[src/rtl/fir_output_fifo.sv]
// ============================================================================
// Module   : fir_output_fifo
// Purpose  : Elastic buffer from a non-stallable FIR output to an Avalon-ST
//            source, carrying packet markers and keeping sticky drop stats.
// Revision : 1.0 - initial release
// ============================================================================
`default_nettype none

module fir_output_fifo #(
    parameter int DEPTH  = 16,
    parameter int DATA_W = 16
) (
    input  logic                       clk,
    input  logic                       rst,
    input  logic                       sink_valid,
    input  logic [DATA_W-1:0]          sink_data,
    input  logic                       sink_startofpacket,
    input  logic                       sink_endofpacket,
    input  logic                       source_ready,
    output logic                       source_valid,
    output logic [DATA_W-1:0]          source_data,
    output logic                       source_startofpacket,
    output logic                       source_endofpacket,
    output logic [$clog2(DEPTH):0]     level,
    output logic                       overflow,
    output logic [15:0]                drop_count,
    input  logic                       clear_stats,
    input  logic                       flush
);

    localparam int              C_AW    = $clog2(DEPTH);
    localparam int              C_LW    = C_AW + 1;
    localparam int              C_EW    = DATA_W + 2;
    localparam logic [C_LW-1:0] C_DEPTH = C_LW'(DEPTH);

    logic [C_EW-1:0] mem_q [DEPTH];
    logic [C_AW-1:0] rd_ptr_q, rd_ptr_d;
    logic [C_AW-1:0] wr_ptr_q, wr_ptr_d;
    logic [C_LW-1:0] level_q, level_d;
    logic            overflow_q, overflow_d;
    logic [15:0]     drop_count_q, drop_count_d;

    logic            full_w;
    logic            pop_w;
    logic            push_w;
    logic            drop_w;
    logic [C_EW-1:0] head_w;

    assign full_w = (level_q == C_DEPTH);
    assign pop_w  = source_valid && source_ready;
    // A full FIFO still accepts a sample when the head leaves in the same cycle.
    assign push_w = sink_valid && !flush && (!full_w || pop_w);
    assign drop_w = sink_valid && !flush && full_w && !pop_w;

    always_comb begin
        rd_ptr_d     = rd_ptr_q;
        wr_ptr_d     = wr_ptr_q;
        level_d      = level_q;
        overflow_d   = overflow_q;
        drop_count_d = drop_count_q;

        if (flush) begin
            rd_ptr_d = '0;
            wr_ptr_d = '0;
            level_d  = '0;
        end else begin
            if (pop_w) begin
                rd_ptr_d = rd_ptr_q + C_AW'(1);
            end
            if (push_w) begin
                wr_ptr_d = wr_ptr_q + C_AW'(1);
            end
            if (push_w && !pop_w) begin
                level_d = level_q + C_LW'(1);
            end else if (pop_w && !push_w) begin
                level_d = level_q - C_LW'(1);
            end
        end

        // Clearing the statistics outranks a drop in the same cycle.
        if (clear_stats) begin
            overflow_d   = 1'b0;
            drop_count_d = '0;
        end else if (drop_w) begin
            overflow_d = 1'b1;
            if (drop_count_q != 16'hFFFF) begin
                drop_count_d = drop_count_q + 16'd1;
            end
        end
    end

    always_ff @(posedge clk) begin
        if (rst) begin
            rd_ptr_q     <= '0;
            wr_ptr_q     <= '0;
            level_q      <= '0;
            overflow_q   <= 1'b0;
            drop_count_q <= '0;
        end else begin
            rd_ptr_q     <= rd_ptr_d;
            wr_ptr_q     <= wr_ptr_d;
            level_q      <= level_d;
            overflow_q   <= overflow_d;
            drop_count_q <= drop_count_d;
        end
    end

    always_ff @(posedge clk) begin
        if (push_w && !rst) begin
            mem_q[wr_ptr_q] <= {sink_startofpacket, sink_endofpacket, sink_data};
        end
    end

    assign head_w               = mem_q[rd_ptr_q];
    assign source_valid         = (level_q != '0);
    assign source_data          = source_valid ? head_w[DATA_W-1:0] : '0;
    assign source_endofpacket   = source_valid && head_w[DATA_W];
    assign source_startofpacket = source_valid && head_w[DATA_W+1];
    assign level                = level_q;
    assign overflow             = overflow_q;
    assign drop_count           = drop_count_q;

endmodule

`default_nettype wire

[config.mk]
export PLATFORM = asap7
export DESIGN_NAME = fir_output_fifo
export DESIGN_NICKNAME = d
export VERILOG_FILES = /design/src/rtl/fir_output_fifo.sv
export SDC_FILE = /design/constraint.sdc
export NUM_CORES = 1
export LEC_CHECK = 0
export BUFFER_PORTS_ARGS = -buffer_cell BUFx3_ASAP7_75t_R
export CAP_MARGIN = 20
export CORE_ASPECT_RATIO = 1.1
export CORE_UTILIZATION = 50
export CORNER = BC
export DETAILED_ROUTE_END_ITERATION = 8
export PLACE_DENSITY_LB_ADDON = 0.1
export SLEW_MARGIN = 10
export SYNTH_ARGS = -nofsm -noshare
export SYNTH_HDL_FRONTEND = slang
export SYNTH_SLANG_ARGS = --single-unit
export TNS_END_PERCENT = 30
[constraint.sdc]
# times in ps, capacitances in fF
create_clock -name clk -period 300 [get_ports clk]
set_input_delay 30 -clock clk [delete_from_list [all_inputs] [get_ports clk]]
set_output_delay 30 -clock clk [all_outputs]
set_load 1 [all_outputs]
After elaboration in Yosys (flattened, before gate mapping)
Memories as Yosys holds them, arrays and structs flattened. A register that Yosys moved wholly into a read port is not among the register bits.
Index checks and enable logic that the tools add are counted.
- register bits after elaboration: 30
- bits in writable memories: 288
- input port bits: 24
- output and inout port bits: 41
- logic and storage cells: 41
- memories: 1
- memories (name ; words ; bits a word ; read ports ; clocked after Yosys merged registers in ; write ports ; RTL line ; source):
    mem_q ; 16 ; 18 ; 1 ; 1 ; 1 ; 36 ; logic [C_EW-1:0] mem_q [DEPTH];
- add/subtract/negate cells: 5
- eq/ne operators: 2
- muxes and demuxes: 7
- reduce and logical (&&, ||, !) cells: 21
- operators by type and width (cell ; count):
    16-bit by 1-bit adder with 16-bit output, second input constant ; 1
    16-bit two-way mux ; 1
    16-bit != test, second input constant ; 1
    1-bit logical AND ; 10
    5-bit two-way mux ; 2
    4-bit by 1-bit adder with 4-bit output, second input constant ; 2
    4-bit two-way mux ; 2
    5-bit by 1-bit adder with 5-bit output, second input constant ; 1
    5-bit == test, second input constant ; 1
    1-bit logical NOT ; 5
    5-bit nonzero test ; 1
    5-bit by 1-bit subtractor with 5-bit output, second input constant ; 1
    2-bit OR reduction ; 2
    1-bit two-way mux ; 2
    2-bit AND reduction ; 1
    2-bit nonzero test ; 1
    1-bit logical OR ; 1

Logic depth before layout (Yosys ltp)
Gate-level depths: netlist of the first run.
- word-level depth: 8
- depth in mapped cells: 11
- depth with buffers taken out: 9

Least setup slack after synthesis of the first run
No wires, ideal clock.
- path type: reg2reg
- start point: register level_q[1], in the netlist level[1]
- end point: register level_q[3], in the netlist level[3]
- library setup time: 15.0 ps
- arrival time: 251.4 ps
- data required time: 285.0 ps
- path slack: 33.5 ps
- stages on the path, launching flop included: 11
- path buffers: 1
- clock period less this slack: 266.5 ps
- path through: DFFHQNx1 > AND4x2 > OR2x2 > AND3x1 > BUFx2 > MAJx2 > FAx1 > AND3x1 > AO32x1 > XNOR2x2 > AND2x2
- word-level cells in the longest chain between the ends: 7
- elaborated cells between the ends (all ways): 15
- those cells by class: add/sub (2); eq/ne (1); mux (2); reduce/logical (10)
- ends and longest elaborated chain (item ; RTL line ; source):
    start: declaration ; 39 ; logic [C_LW-1:0] level_q, level_d;
    start signal: assignment ; 102 ; level_q <= level_d;
    branches (longest 7 deep; another with 5-bit by 1-bit subtractor with 5-bit output) ; n/a ;
Several ways; the timed one is not identified. The select of a mux whose other input is x is not followed.
A chain may end at the register's enable or synchronous reset.

==> results of run 1 <==
-- worst max-delay path: cells and delay by family, from the launching register on --
family	cells	cell delay, ps
DFF	1	46
buffers and inverters	2	43
AOI/OAI and AO/OA	2	76
and+or+nand+nor	1	15
-- routing by layer --
layer  global-route usage (%)  vias to the layer above
M7                          0                        -
M6                          0                        0
M3                       20.6                      590
M4                       2.62                       65
M1                          -                     5749
M2                       24.1                     7986
M5                       1.64                        0
-- state kept, by name, summed over array words and instances, names as in the netlist, named ones only --
| name | flops |
|---|---|
| level | 5 |
| overflow | 1 |
| mem_q | 288 |
| drop_count | 16 |
| rd_ptr_q | 4 |
| wr_ptr_q | 4 |
-- through the flow --
step,power (mW),worst slack [ps],TNS (ps),instances
after floorplan,2.23,33.5,0,1723
after global placement,2.29,46.4,0,1837
after global routing,3.58,-2.99,-11.0,1915
after detailed placement,2.29,44.1,0,1837
final,3.50,3.63,0,1915
after CTS,3.52,0.331,0,1912
-- logic make-up after synthesis --
kind of cell,after synthesis
simple gates,552
flops,322
buf+inv,341
compound gates,493
xor+xnor,13
fa+ha+maj,2
-- area by class of cell --
type	instances	area share (%)
multi-input combinational	1060	45.1
sequential	322	40.0
timing repair buffer	160	6.35
inverter	179	3.35
clock buffer	25	2.93
tap	162	2.01
clock inverter	7	0.260
-- Yosys cell counts (all sizes together) --
library cell,n
XOR2,2
NOR3,3
AOI211,4
OR4,12
DFFHQN,322
AND3,28
OA211,147
OA33,36
AND4,6
XNOR2,11
AOI21,1
AO21,55
AND5,4
OA21,205
AO32,2
OR5,9
FA,1
OAI21,42
AND2,14
NOR2,67
AO211,1
OR2,8
OR3,13
NAND2,388
BUF,162
INV,179
MAJ,1
-- power by group through the flow --
stage | registers [mW] | logic (mW) | clock network [mW]
after detailed placement | 1.87 | 0.419 | 0
after global placement | 1.87 | 0.418 | 0
after global routing | 1.82 | 0.454 | 1.31
after floorplan | 1.86 | 0.363 | 0
final | 1.81 | 0.432 | 1.26
after CTS | 1.82 | 0.434 | 1.27
-- cell usage in the layout (no fill, tap or decap), types with 2 or more instances in the layout --
master                count
AO32x1_ASAP7_75t_R        2
INVx3_ASAP7_75t_R         6
OR4x1_ASAP7_75t_R        12
DFFHQNx1_ASAP7_75t_R    321
BUFx8_ASAP7_75t_R         3
BUFx6f_ASAP7_75t_R       18
BUFx4f_ASAP7_75t_R        5
NOR3x1_ASAP7_75t_R        3
BUFx12_ASAP7_75t_R        5
BUFx3_ASAP7_75t_R        92
OR3x2_ASAP7_75t_R         3
AO21x1_ASAP7_75t_R       55
AND2x2_ASAP7_75t_R       14
AND3x1_ASAP7_75t_R       28
XNOR2x2_ASAP7_75t_R      11
BUFx10_ASAP7_75t_R        3
AND4x1_ASAP7_75t_R        4
XOR2x2_ASAP7_75t_R        2
OR3x1_ASAP7_75t_R        10
OR5x1_ASAP7_75t_R         9
INVx1_ASAP7_75t_R       177
BUFx2_ASAP7_75t_R        43
NOR2x2_ASAP7_75t_R        3
OR2x2_ASAP7_75t_R         8
AND4x2_ASAP7_75t_R        2
AOI211x1_ASAP7_75t_R      4
AND5x1_ASAP7_75t_R        4
BUFx16f_ASAP7_75t_R      16
OA211x2_ASAP7_75t_R     147
OAI21x1_ASAP7_75t_R      42
OA21x2_ASAP7_75t_R      205
NAND2x1_ASAP7_75t_R     388
OA33x2_ASAP7_75t_R       36
NOR2x1_ASAP7_75t_R       64
-- worst paths after layout --
kind,from,endpoint,slack [ps],cells past startpoint
max reg2reg,level[2]$_SDFFE_PP0P_,mem_q[8][12]$_DFFE_PP_,44,5
min,sink_data[3],mem_q[3][3]$_DFFE_PP_,2,3
min reg2reg,mem_q[1][11]$_DFFE_PP_,mem_q[1][11]$_DFFE_PP_,36,1
max,flip-flop,source_data[9],4,5
-- timing repair --
item                       CTS  global route
hold endpoints to repair   300             3
hold buffers                40             2
setup endpoints to repair   18            14
resized for setup            7            11
pin swaps                    0             4
setup buffers                3             1
==> results.txt, run 1 <==
----------------------------------------------------
[Outcome]
  Result of the run ... complete, no violations

[Place]
  Cell area reported after detailed placement ... between 200 and 250 um^2
  Half-perimeter wire length after detailed placement ... roughly 2700 um
  Placer congestion estimate ... ~0.54
  Count of port buffers added during placement ... 64

[Cells and area]
  Area taken by flip-flops and latches ... ~94 um^2
  Multi-input gate area in the final layout ... 106 um^2
  Area of all placed cells without fillers ... 235 um^2
  Signed area change from the synthesized netlist to the final layout ... 5.45%
  Utilization after layout ... 53.5%
  Net total in the final layout ... ~1800
  # diodes ... 0
  Fraction of layout instances using a drive strength above 1 ... between 30% and 40%
  Filler cells ... 2304

[STA]
  Period Utilization, post-route ... 98.8%
  Slew margin rel. ... about three quarters
  RSZ-0062 raised after global routing ... yes
  Final period demand of the worst path ... between 200 and 300 ps
  Pins Over Slew Limit ... 0
  Final Hold Fails ... 0
  Maximum operating frequency ... between 3 and 4 GHz
  Final hold slack ... approximately 1.9 ps
  Endpoints failing setup ... 0
  Slew @ Worst Pin ... approximately 84 ps
  Maximum clock skew at final layout ... 7.20 ps

[Synthesis]
  Adder-cell area share of the yosys netlist ... 0.150%
  Compound-cell area share of the yosys netlist ... 24.4%
  Post-synthesis register bit count ... between 300 and 400
  Synthesized net count ... about 1700
  Biggest area contributors in the synthesized netlist ... DFFHQNx1_ASAP7_75t_R (42%), NAND2x1_ASAP7_75t_R (15%), OA21x2_ASAP7_75t_R (9.4%)
  Post-synthesis instance area ... between 200 and 250 um^2
  Area share of xor/xnor cells in the synthesized design ... less than 1%
  Post-synthesis share of cell area spent on and, or, nand and nor gates ... roughly 22%
  Yosys warnings ... 1
  Combinational family with the most area after synthesis ... compound AO/OA/AOI/OAI gates
  Count of unique library cells instantiated by Yosys ... 35
  Sequential share of the synthesized area ... a little over two fifths
  Cells after Synth ... 1723
  Area share of the largest cell type after synthesis ... between 40 and 50%
  Syn avg cell area ... between 0.1 and 0.15 um^2
  Library cell with the largest summed area after synthesis ... DFFHQNx1_ASAP7_75t_R

[Routing]
  Post-route antenna net violation count ... 0
  Number of optimization iterations in the first detailed-route pass ... 4
  Vias per cell ... 7.51
  DRC Markers ... 0
  Initial drt markers ... around 390
  Total via count after detailed routing ... 14400
  M2 wire length ... 1840 um
  Total length of routed M4 wires ... just under 400 um
  Total Routed Length ... roughly 4500 um
  M3 Routed Length ... ~2200 um
  Post-DR wirelength/cell ... about 2.4 um
  Top routing layer in use ... M5

[CTS]
  Number of clock buffers inserted by TritonCTS ... 18
  Number of sinks driven by the clock tree ... ~320
  Clock latency at the later pin of the worst-skew pair ... roughly 68 ps
  Number of buffers between clock root and the deepest sink ... 3
  Clock transition at the registers of the reported paths ... between 15 and 20 ps
  CTS Root Cell ... BUFx8_ASAP7_75t_R
  Clock tree from TritonCTS ... done
  Number of H-tree levels ... 1

[Worst hold path]
  Tightest Hold Check Type ... in -> reg

[Critical path]
  Data required, critical path ... 270 ps
  List of cells traversed by the critical path ... BUFx10 > OA211x2 > OA33x2 > AND3x1 > BUFx3
  Critical Path Fanout Max ... 72
  Library cell contributing the largest single delay on the critical path ... OA211x2_ASAP7_75t_R
  Critical path type ... reg -> out
  Largest stage delay, worst path ... 47 ps
  Crit end category ... primary output
  Setup crit start kind ... flip-flop
  Arrival time reported for the critical path endpoint ... between 200 and 300 ps

[Floorplanning]
  Die Ht ... around 24 um
  Boundary pin count ... 65
  Core box area ... about 440 um^2
  Number of placement rows ... slightly above 80
  X dimension of the die ... ~22 um
  Initial Util ... 50.7%
  Area of the die ... approximately 530 um^2

[Global route]
  GRT Util Overall ... between 10% and 20%
  Pin count of the biggest net entering global routing ... 73
  Wire length of the first global-routing pass ... ~6900 um
  Total gr overflow ... 0
  Via count of the first global-routing pass ... 12800

[Power and ir drop]
  Internal power summed over all cells ... 2.66 mW
  Combinational share of power ... approximately an eighth
  Power density cells ... about 15000 mW/mm^2
  Sequential share of power ... 51.8%
  Switching power as a share of total power ... 24.0%
  Portion of total power attributed to the clock network ... a little over a third
  Peak supply drop ... 6.11 mV
  Switching power ... between 800 and 900 uW
  Static power due to leakage ... 165 nW

[Job]
  Maximum capacitance violations ... 0

----------------------------------------------------
Note: power is estimated with default switching activity, not from simulation.
==> inputs of run 2 (changes only) <==
--- a/config.mk
+++ b/config.mk
@@ -9,9 +9,8 @@
 export CAP_MARGIN = 20
 export CORE_ASPECT_RATIO = 1.1
-export CORE_UTILIZATION = 50
+export CORE_UTILIZATION = 55
 export CORNER = BC
 export DETAILED_ROUTE_END_ITERATION = 8
 export PLACE_DENSITY_LB_ADDON = 0.1
-export SLEW_MARGIN = 10
 export SYNTH_ARGS = -nofsm -noshare
 export SYNTH_HDL_FRONTEND = slang
==> constraint.sdc (replaced) <==
# times in ps, capacitances in fF
create_clock -name clk -period 300 [get_ports clk]
set_input_delay 60 -clock clk [delete_from_list [all_inputs] [get_ports clk]]
set_output_delay 60 -clock clk [all_outputs]
set_load 1 [all_outputs]
==> results.txt, run 2 (synthesized netlist as in run 1, its figures left out) <==
----------------------------------------------------
[Outcome]
  Result of the run ... finished with violations
  Violated checks ... setup timing

[Power and ir drop]
  Peak supply drop ... 4.59 mV (-25%)
  Power, Total ... 3.63 mW (+3.5%)
  Static power due to leakage ... 173 nW (+4.3%)
  Power density cells ... 15300 mW/mm^2 (+2.4%)

[Critical path]
  Worst reg2reg path startpoint ... level[1]$_SDFFE_PP0P_
  Critical Path Fanout Max ... 48 (-33%)
  Setup crit start kind ... flip-flop
  Largest stage delay, worst path ... 53 ps (+6 ps)
  Number of buffer and inverter stages on the critical path ... 3 (+1)
  Critical path type ... reg -> out
  Endpoint of the worst-slack reg-to-reg timing path ... mem_q[3][5]$_DFFE_PP_
  Crit end category ... primary output
  List of cells traversed by the critical path ... BUFx6f > BUFx16f > OA211x2 > OA33x2 > AND3x2 > BUFx3
  Arrival time reported for the critical path endpoint ... 283 ps (+17 ps)
  Setup slack of the most critical reg-to-reg path ... 32 ps (-12 ps)
  Cell count of the worst reg-to-reg path ... 6 (+1)
  Library cell contributing the largest single delay on the critical path ... DFFHQNx3_ASAP7_75t_R
  Kind of cell adding the most delay to the critical path ... compound AO/OA/AOI/OAI gates
  Data required, critical path ... 240 ps (-30 ps)

[Cells and area]
  Most frequent cells in the layout ... NAND2x1_ASAP7_75t_R (384), DFFHQNx1_ASAP7_75t_R (321), OA21x2_ASAP7_75t_R (205)
  Multi-input gate area in the final layout ... 107 um^2 (+0.51%)
  Filler cells ... 2106 (-8.6%)
  Signed area change from the synthesized netlist to the final layout ... 6.61%
  # diodes ... 0 (unchanged)
  Fraction of layout instances using a drive strength above 1 ... 36.3% (+0.45 points)
  Most common library cell in the layout ignoring fill and taps ... NAND2x1_ASAP7_75t_R
  Largest register FFs ... 288 (unchanged)
  Non-filler instance count after layout ... 1910 (-0.26%)
  Area taken by flip-flops and latches ... 93.9 um^2 (unchanged)
  Largest Register ... mem_q
  Utilization after layout ... 59.8% (+6.3 points)
  Net total in the final layout ... 1752 (-0.79%)

[Floorplanning]
  Number of placement rows ... 77 (-4.9%)
  Boundary pin count ... 65 (unchanged)
  Core box area ... 397 um^2 (-9.5%)
  Area of the die ... 490 um^2 (-8.3%)
  Die Ht ... 23.1 um (-4.3%)
  Initial Util ... 56.1% (+5.4 points)
  X dimension of the die ... 21.2 um (-4.2%)

[Worst hold path]
  Count of cells along the worst hold path ... 3 (unchanged)
  WHS Endpoint ... wr_ptr_q[3]$_SDFFE_PP0P_
  Hold path startpoint ... flush
  Tightest Hold Check Type ... in -> reg

[STA]
  Slew margin rel. ... 73.4% (-0.28 points)
  Maximum clock skew at final layout ... 5.31 ps (-1.89 ps)
  Period Utilization, post-route ... 114% (+16 points)
  Final period demand of the worst path ... 343 ps (+46.8 ps)
  RSZ-0062 raised after global routing ... yes
  Slew @ Worst Pin ... 85.3 ps (+0.910 ps)
  Maximum operating frequency ... 2.91 GHz (-14%)
  Final Hold Fails ... 0 (unchanged)
  Final hold slack ... 7.73 ps (+5.85 ps)
  Endpoints failing setup ... 18 (+18)
  Final sum of negative setup slack ... -609 ps (-609 ps)
  Pins Over Slew Limit ... 0 (unchanged)
  PnR worst setup slack ... -43.2 ps (-46.8 ps)

[CTS]
  Number of sinks driven by the clock tree ... 322 (unchanged)
  CTS Root Cell ... BUFx4_ASAP7_75t_R
  Number of H-tree levels ... 2 (+1)
  Number of clock buffers inserted by TritonCTS ... 38 (+20)
  Clock latency at the later pin of the worst-skew pair ... 73 ps (+6 ps)
  Clock transition at the registers of the reported paths ... 13 ps (-3 ps)
  Number of buffers between clock root and the deepest sink ... 3 (unchanged)
  Clock tree from TritonCTS ... done

[Routing]
  Total Routed Length ... 4690 um (+3.8%)
  DRC Markers ... 0 (unchanged)
  Post-DR wirelength/cell ... 2.45 um (+4.1%)
  Vias per cell ... 7.77 (+3.4%)
  Initial drt markers ... 331 (-15%)
  Total via count after detailed routing ... 14800 (+3.2%)
  Post-route antenna net violation count ... 0 (unchanged)
  Number of optimization iterations in the first detailed-route pass ... 4 (unchanged)

[Place]
  Count of port buffers added during placement ... 64 (unchanged)
  Placer congestion estimate ... 0.559 (+3.4%)
  DP Cell Count ... 1824 (-0.71%)
  Half-perimeter wire length after detailed placement ... 2720 um (-0.99%)

[Global route]
  Total gr overflow ... 0 (unchanged)
  Wire length of the first global-routing pass ... 7090 um (+3.4%)
  Pin count of the biggest net entering global routing ... 73 (unchanged)
  GRT Util Overall ... 11.4% (+1.3 points)
  Via count of the first global-routing pass ... 13200 (+3.1%)

[Job]
  Maximum capacitance violations ... 0 (unchanged)

----------------------------------------------------
-- run 2: cell count changes in the layout (fill, tap and decap cells not counted), sizes merged --
cell | before | now
INV | 186 | 180
BUF | 185 | 194
-- run 2: cell type report --
cell class,count,area share [%]
timing repair buffer,126,6.26
clock buffer,68,4.11
sequential,322,39.5
tap,154,1.89
multi-input combinational,1060,44.9
inverter,179,3.30
clock inverter,1,0.0307
-- run 2: what timing repair did --
item                       in CTS  in global routing
gates cloned                   13                  0
hold buffers                    0                  0
gates resized for setup        52                  9
pin swaps                       4                 29
setup buffers                   4                  0
setup endpoints to repair      19                 19
-- run 2: how the worst max path moves through the flow --
stage | start | to | cells after the start
2_1_floorplan | level[1]$_SDFFE_PP0P_ | level[3]$_SDFFE_PP0P_ | 10
3_3_place_gp | flip-flop | source_data[15] | 5
3_5_place_dp | flip-flop | source_endofpacket | 5
4_1_cts | flip-flop | source_endofpacket | 8
5_1_grt | flip-flop | source_endofpacket | 8
6_report | flip-flop | source_data[15] | 6
-- run 2: power by group --
group	internal [mW]	switching, mW
logic	0.256	0.169
registers	1.74	0.0764
clock network	0.796	0.584
total	2.80	0.829
-- run 2: layer usage --
layer  track usage (%)  wire length (um)  share of wire [%]
M5                1.89                88                1.9
M7                   0                 0                  0
M2                25.5              1780                 38
M4                4.41               526                 11
M3                23.6              2290                 49
M6                   0                 0                  0
-- run 2: worst min-delay path: cells and delay by family --
family / cells / cell delay (ps)
AND/OR/NAND/NOR: 1 / 13
buffers and inverters: 1 / 12
AO/OA/AOI/OAI: 1 / 7
-- run 2: per-stage QoR --
stage               cell area (um^2)  setup slack, ps
CTS                              237            -35.5
global placement                 223             24.9
detailed placement               223             28.2
global route                     238            -45.8
finish                           238            -43.2
floorplan                        223             33.5
==> inputs of run 3 (changes only) <==
ABC_AREA = 1   (was not set)
==> results.txt, run 3 <==
----------------------------------------------------
[Outcome]
  Result of the run ... finished with violations
  Violated checks ... setup timing

[Routing]
  Vias per cell ... 7.85 (+0.97%)
  Post-route antenna net violation count ... 0 (unchanged)
  Total via count after detailed routing ... 14700 (-0.72%)
  Number of optimization iterations in the first detailed-route pass ... 3 (-1)
  Post-DR wirelength/cell ... 2.54 um (+3.7%)
  Initial drt markers ... 234 (-29%)
  DRC Markers ... 0 (unchanged)
  Total Routed Length ... 4780 um (+1.9%)

[Cells and area]
  Most common library cell in the layout ignoring fill and taps ... AO21x1_ASAP7_75t_R
  Largest Register ... mem_q
  Fraction of layout instances using a drive strength above 1 ... 32.6% (-3.7 points)
  Non-filler instance count after layout ... 1878 (-1.7%)
  Most frequent cells in the layout ... AO21x1_ASAP7_75t_R (391), DFFHQNx1_ASAP7_75t_R (319), OA21x2_ASAP7_75t_R (309)
  Utilization after layout ... 60.5% (+0.66 points)
  Largest register FFs ... 288 (unchanged)
  # diodes ... 0 (unchanged)
  Net total in the final layout ... 1730 (-1.3%)
  Signed area change from the synthesized netlist to the final layout ... 7.94%

[STA]
  Slew margin rel. ... 60.5% (-13 points)
  Period Utilization, post-route ... 113% (-1.1 points)
  Maximum operating frequency ... 2.94 GHz (+0.94%)
  Pins Over Slew Limit ... 0 (unchanged)
  Slew @ Worst Pin ... 126 ps (+41.2 ps)
  RSZ-0062 raised after global routing ... yes
  Final Hold Fails ... 0 (unchanged)
  Final sum of negative setup slack ... -662 ps (-53.7 ps)
  Final period demand of the worst path ... 340 ps (-3.18 ps)
  Endpoints failing setup ... 18 (unchanged)
  Maximum clock skew at final layout ... 4.80 ps (-0.513 ps)
  PnR worst setup slack ... -40.0 ps (+3.18 ps)

[CTS]
  Hold buffers post-CTS ... 0 (unchanged)
  Clock transition at the registers of the reported paths ... 12 ps (about the same)
  Number of buffers between clock root and the deepest sink ... 3 (unchanged)
  Number of sinks driven by the clock tree ... 322 (unchanged)
  Clock latency at the later pin of the worst-skew pair ... 72 ps (-2 ps)
  CTS Root Cell ... BUFx4_ASAP7_75t_R
  Clock tree from TritonCTS ... done
  Number of H-tree levels ... 2 (unchanged)
  Number of clock buffers inserted by TritonCTS ... 38 (unchanged)

[Critical path]
  Critical Path Fanout Max ... 8 (-83%)
  Cell count of the worst reg-to-reg path ... 9 (+3)
  Library cell contributing the largest single delay on the critical path ... DFFHQNx3_ASAP7_75t_R
  Data required, critical path ... 240 ps (about the same)
  Crit-path most repeated cell ... AO21x1_ASAP7_75t_R
  Critical path endpoint ... source_data[7]
  Crit end category ... primary output
  Setup slack of the most critical reg-to-reg path ... 41 ps (+9 ps)
  List of cells traversed by the critical path ... INVx5 > BUFx12f > BUFx3 > AO21x1 > AND2x2 > AO21x1 > AO21x1 > AOI21x1 > BUFx3
  Worst reg2reg path startpoint ... level[2]$_SDFFE_PP0P_
  Setup crit start kind ... flip-flop
  Critical path type ... reg -> out
  Largest stage delay, worst path ... 59 ps (+6 ps)
  Arrival time reported for the critical path endpoint ... 280 ps (-3 ps)
  Endpoint of the worst-slack reg-to-reg timing path ... mem_q[1][8]$_DFFE_PP_

[Synthesis]
  Syn avg cell area ... 0.131 um^2 (+1.3%)
  Async set-or-reset flop fraction in the synthesized netlist ... 0% (unchanged)
  Leading cell type by number of instances after synthesis ... AO21x1_ASAP7_75t_R
  Count of unique library cells instantiated by Yosys ... 29 (-17%)
  Yosys warnings ... 1 (unchanged)
  Library cell with the largest summed area after synthesis ... DFFHQNx1_ASAP7_75t_R
  Cells after Synth ... 1653 (-4.1%)
  Prevailing post-synth register cell ... DFFHQNx1_ASAP7_75t_R
  Synth cell count leaders ... AO21x1_ASAP7_75t_R (391), DFFHQNx1_ASAP7_75t_R (322), OA21x2_ASAP7_75t_R (309), NAND2x1_ASAP7_75t_R (305), BUFx2_ASAP7_75t_R (78)
  Area share of the largest cell type after synthesis ... 43.3% (+1.2 points)
  Synthesized net count ... 1678 (-4.0%)
  Post-synthesis instance area ... 217 um^2 (-2.8%)
  Post-synthesis register bit count ... 322 (unchanged)
  Sequential share of the synthesized area ... 43.3% (+1.2 points)
  Biggest area contributors in the synthesized netlist ... DFFHQNx1_ASAP7_75t_R (43%), AO21x1_ASAP7_75t_R (16%), OA21x2_ASAP7_75t_R (15%)

[Place]
  Placer congestion estimate ... 0.550 (-1.6%)
  DP Cell Count ... 1799 (-1.4%)
  Count of port buffers added during placement ... 64 (unchanged)
  Half-perimeter wire length after detailed placement ... 2820 um (+3.9%)
  Worst setup slack before clock tree synthesis ... 14.1 ps (-14.1 ps)

[Job]
  Maximum capacitance violations ... 0 (unchanged)

[Floorplanning]
  Number of placement rows ... 76 (-1.3%)
  X dimension of the die ... 20.9 um (-1.3%)
  Die Ht ... 22.8 um (-1.3%)
  Core box area ... 387 um^2 (-2.7%)
  Initial Util ... 56.0% (-0.084 points)
  Boundary pin count ... 65 (unchanged)
  Area of the die ... 477 um^2 (-2.6%)

[Worst hold path]
  Hold path startpoint ... sink_data[3]
  Count of cells along the worst hold path ... 2 (-1)
  Tightest Hold Check Type ... in -> reg

[Global route]
  Via count of the first global-routing pass ... 13500 (+2.9%)
  Wire length of the first global-routing pass ... 7240 um (+2.1%)
  Total gr overflow ... 0 (unchanged)
  GRT Util Overall ... 11.8% (+0.42 points)
  Pin count of the biggest net entering global routing ... 50 (-32%)

[Power and ir drop]
  Peak supply drop ... 4.25 mV (-7.4%)
  Static power due to leakage ... 175 nW (+1.5%)
  Power density cells ... 14300 mW/mm^2 (-6.0%)

----------------------------------------------------
run 3: cell types whose count changed in the layout (fill, tap and decap cells not counted), sizes merged, moves of 11 or more:
cell,before,now
NOR2,67,31
XNOR2,11,0
OA21,205,309
AO21,55,391
INV,180,53
OA211,147,0
OAI21,42,10
OR3,13,0
OA33,36,0
NAND2,388,323
AOI21,1,27
run 3: area by class of cell:
class                   instances  area (um^2)
flip-flops and latches        322         94.0
fillers                      2031          153
clock buffers                  61         8.51
multi-input cells            1149          108
repair buffers                141         16.2
inverters                      53         2.41
well taps                     152         4.43
run 3: how the worst min path moves through the flow:
stage,endpoint,slack (ps)
6_report,mem_q[1][3]$_DFFE_PP_,14
4_1_cts,mem_q[6][3]$_DFFE_PP_,12
5_1_grt,mem_q[1][3]$_DFFE_PP_,10
3_3_place_gp,drop_count[15]$_SDFFE_PP0P_,40
2_1_floorplan,drop_count[15]$_SDFFE_PP0P_,37
3_5_place_dp,drop_count[15]$_SDFFE_PP0P_,39
run 3: logic make-up (layout without fill, tap and decap cells):
family                     after synthesis  after routing  share of synthesized area, %
and+or+nand+nor                        407            407                          17.2
xor gates and xnor gates                 2              2                         0.148
buffers and inverters                  182            255                          6.65
AOI/OAI and AO/OA                      739            739                          32.5
adders and majority gates                1              1                        0.0942
DFF                                    322            322                          43.3
run 3: where the power goes:
| part | leakage, nW | internal [mW] | total [mW] | switching [mW] |
|---|---|---|---|---|
| logic | 126 | 0.204 | 0.388 | 0.183 |
| registers | 41.9 | 1.68 | 1.71 | 0.0313 |
| clock network | 7.00 | 0.689 | 1.25 | 0.564 |
| total | 175 | 2.57 | 3.35 | 0.779 |
run 3: metrics by stage:
step	hold slack (ps)	power [mW]	area, um^2
floorplan	37.3	2.04	217
global placement	39.8	2.13	222
detailed placement	39.0	2.13	222
CTS	11.6	3.36	233
global route	10.0	3.43	234
finish	14.3	3.35	234
run 3: per-layer routing:
layer | wire length (um) | vias up | GRT usage, %
M4 | 467 | 83 | 2.52
M2 | 1900 | 8196 | 28.8
M1 | - | 5679 | -
M6 | 0 | 0 | 0
M3 | 2300 | 776 | 23.8
M5 | 115 | 6 | 2.40
M7 | 0 | - | 0
run 3: critical path: cells and delay by family (launching register included):
kind / cells / cell delay, ps
buffers and inverters: 4 / 69
AOI/OAI and AO/OA: 4 / 61
DFF: 1 / 59
and+or+nand+nor: 1 / 13
run 3: timing repair:
action	4_1_cts	5_1_grt
setup buffers	7	7
pin swaps	7	20
gates cloned	2	3
gates resized for setup	26	8
setup endpoints to repair	19	19
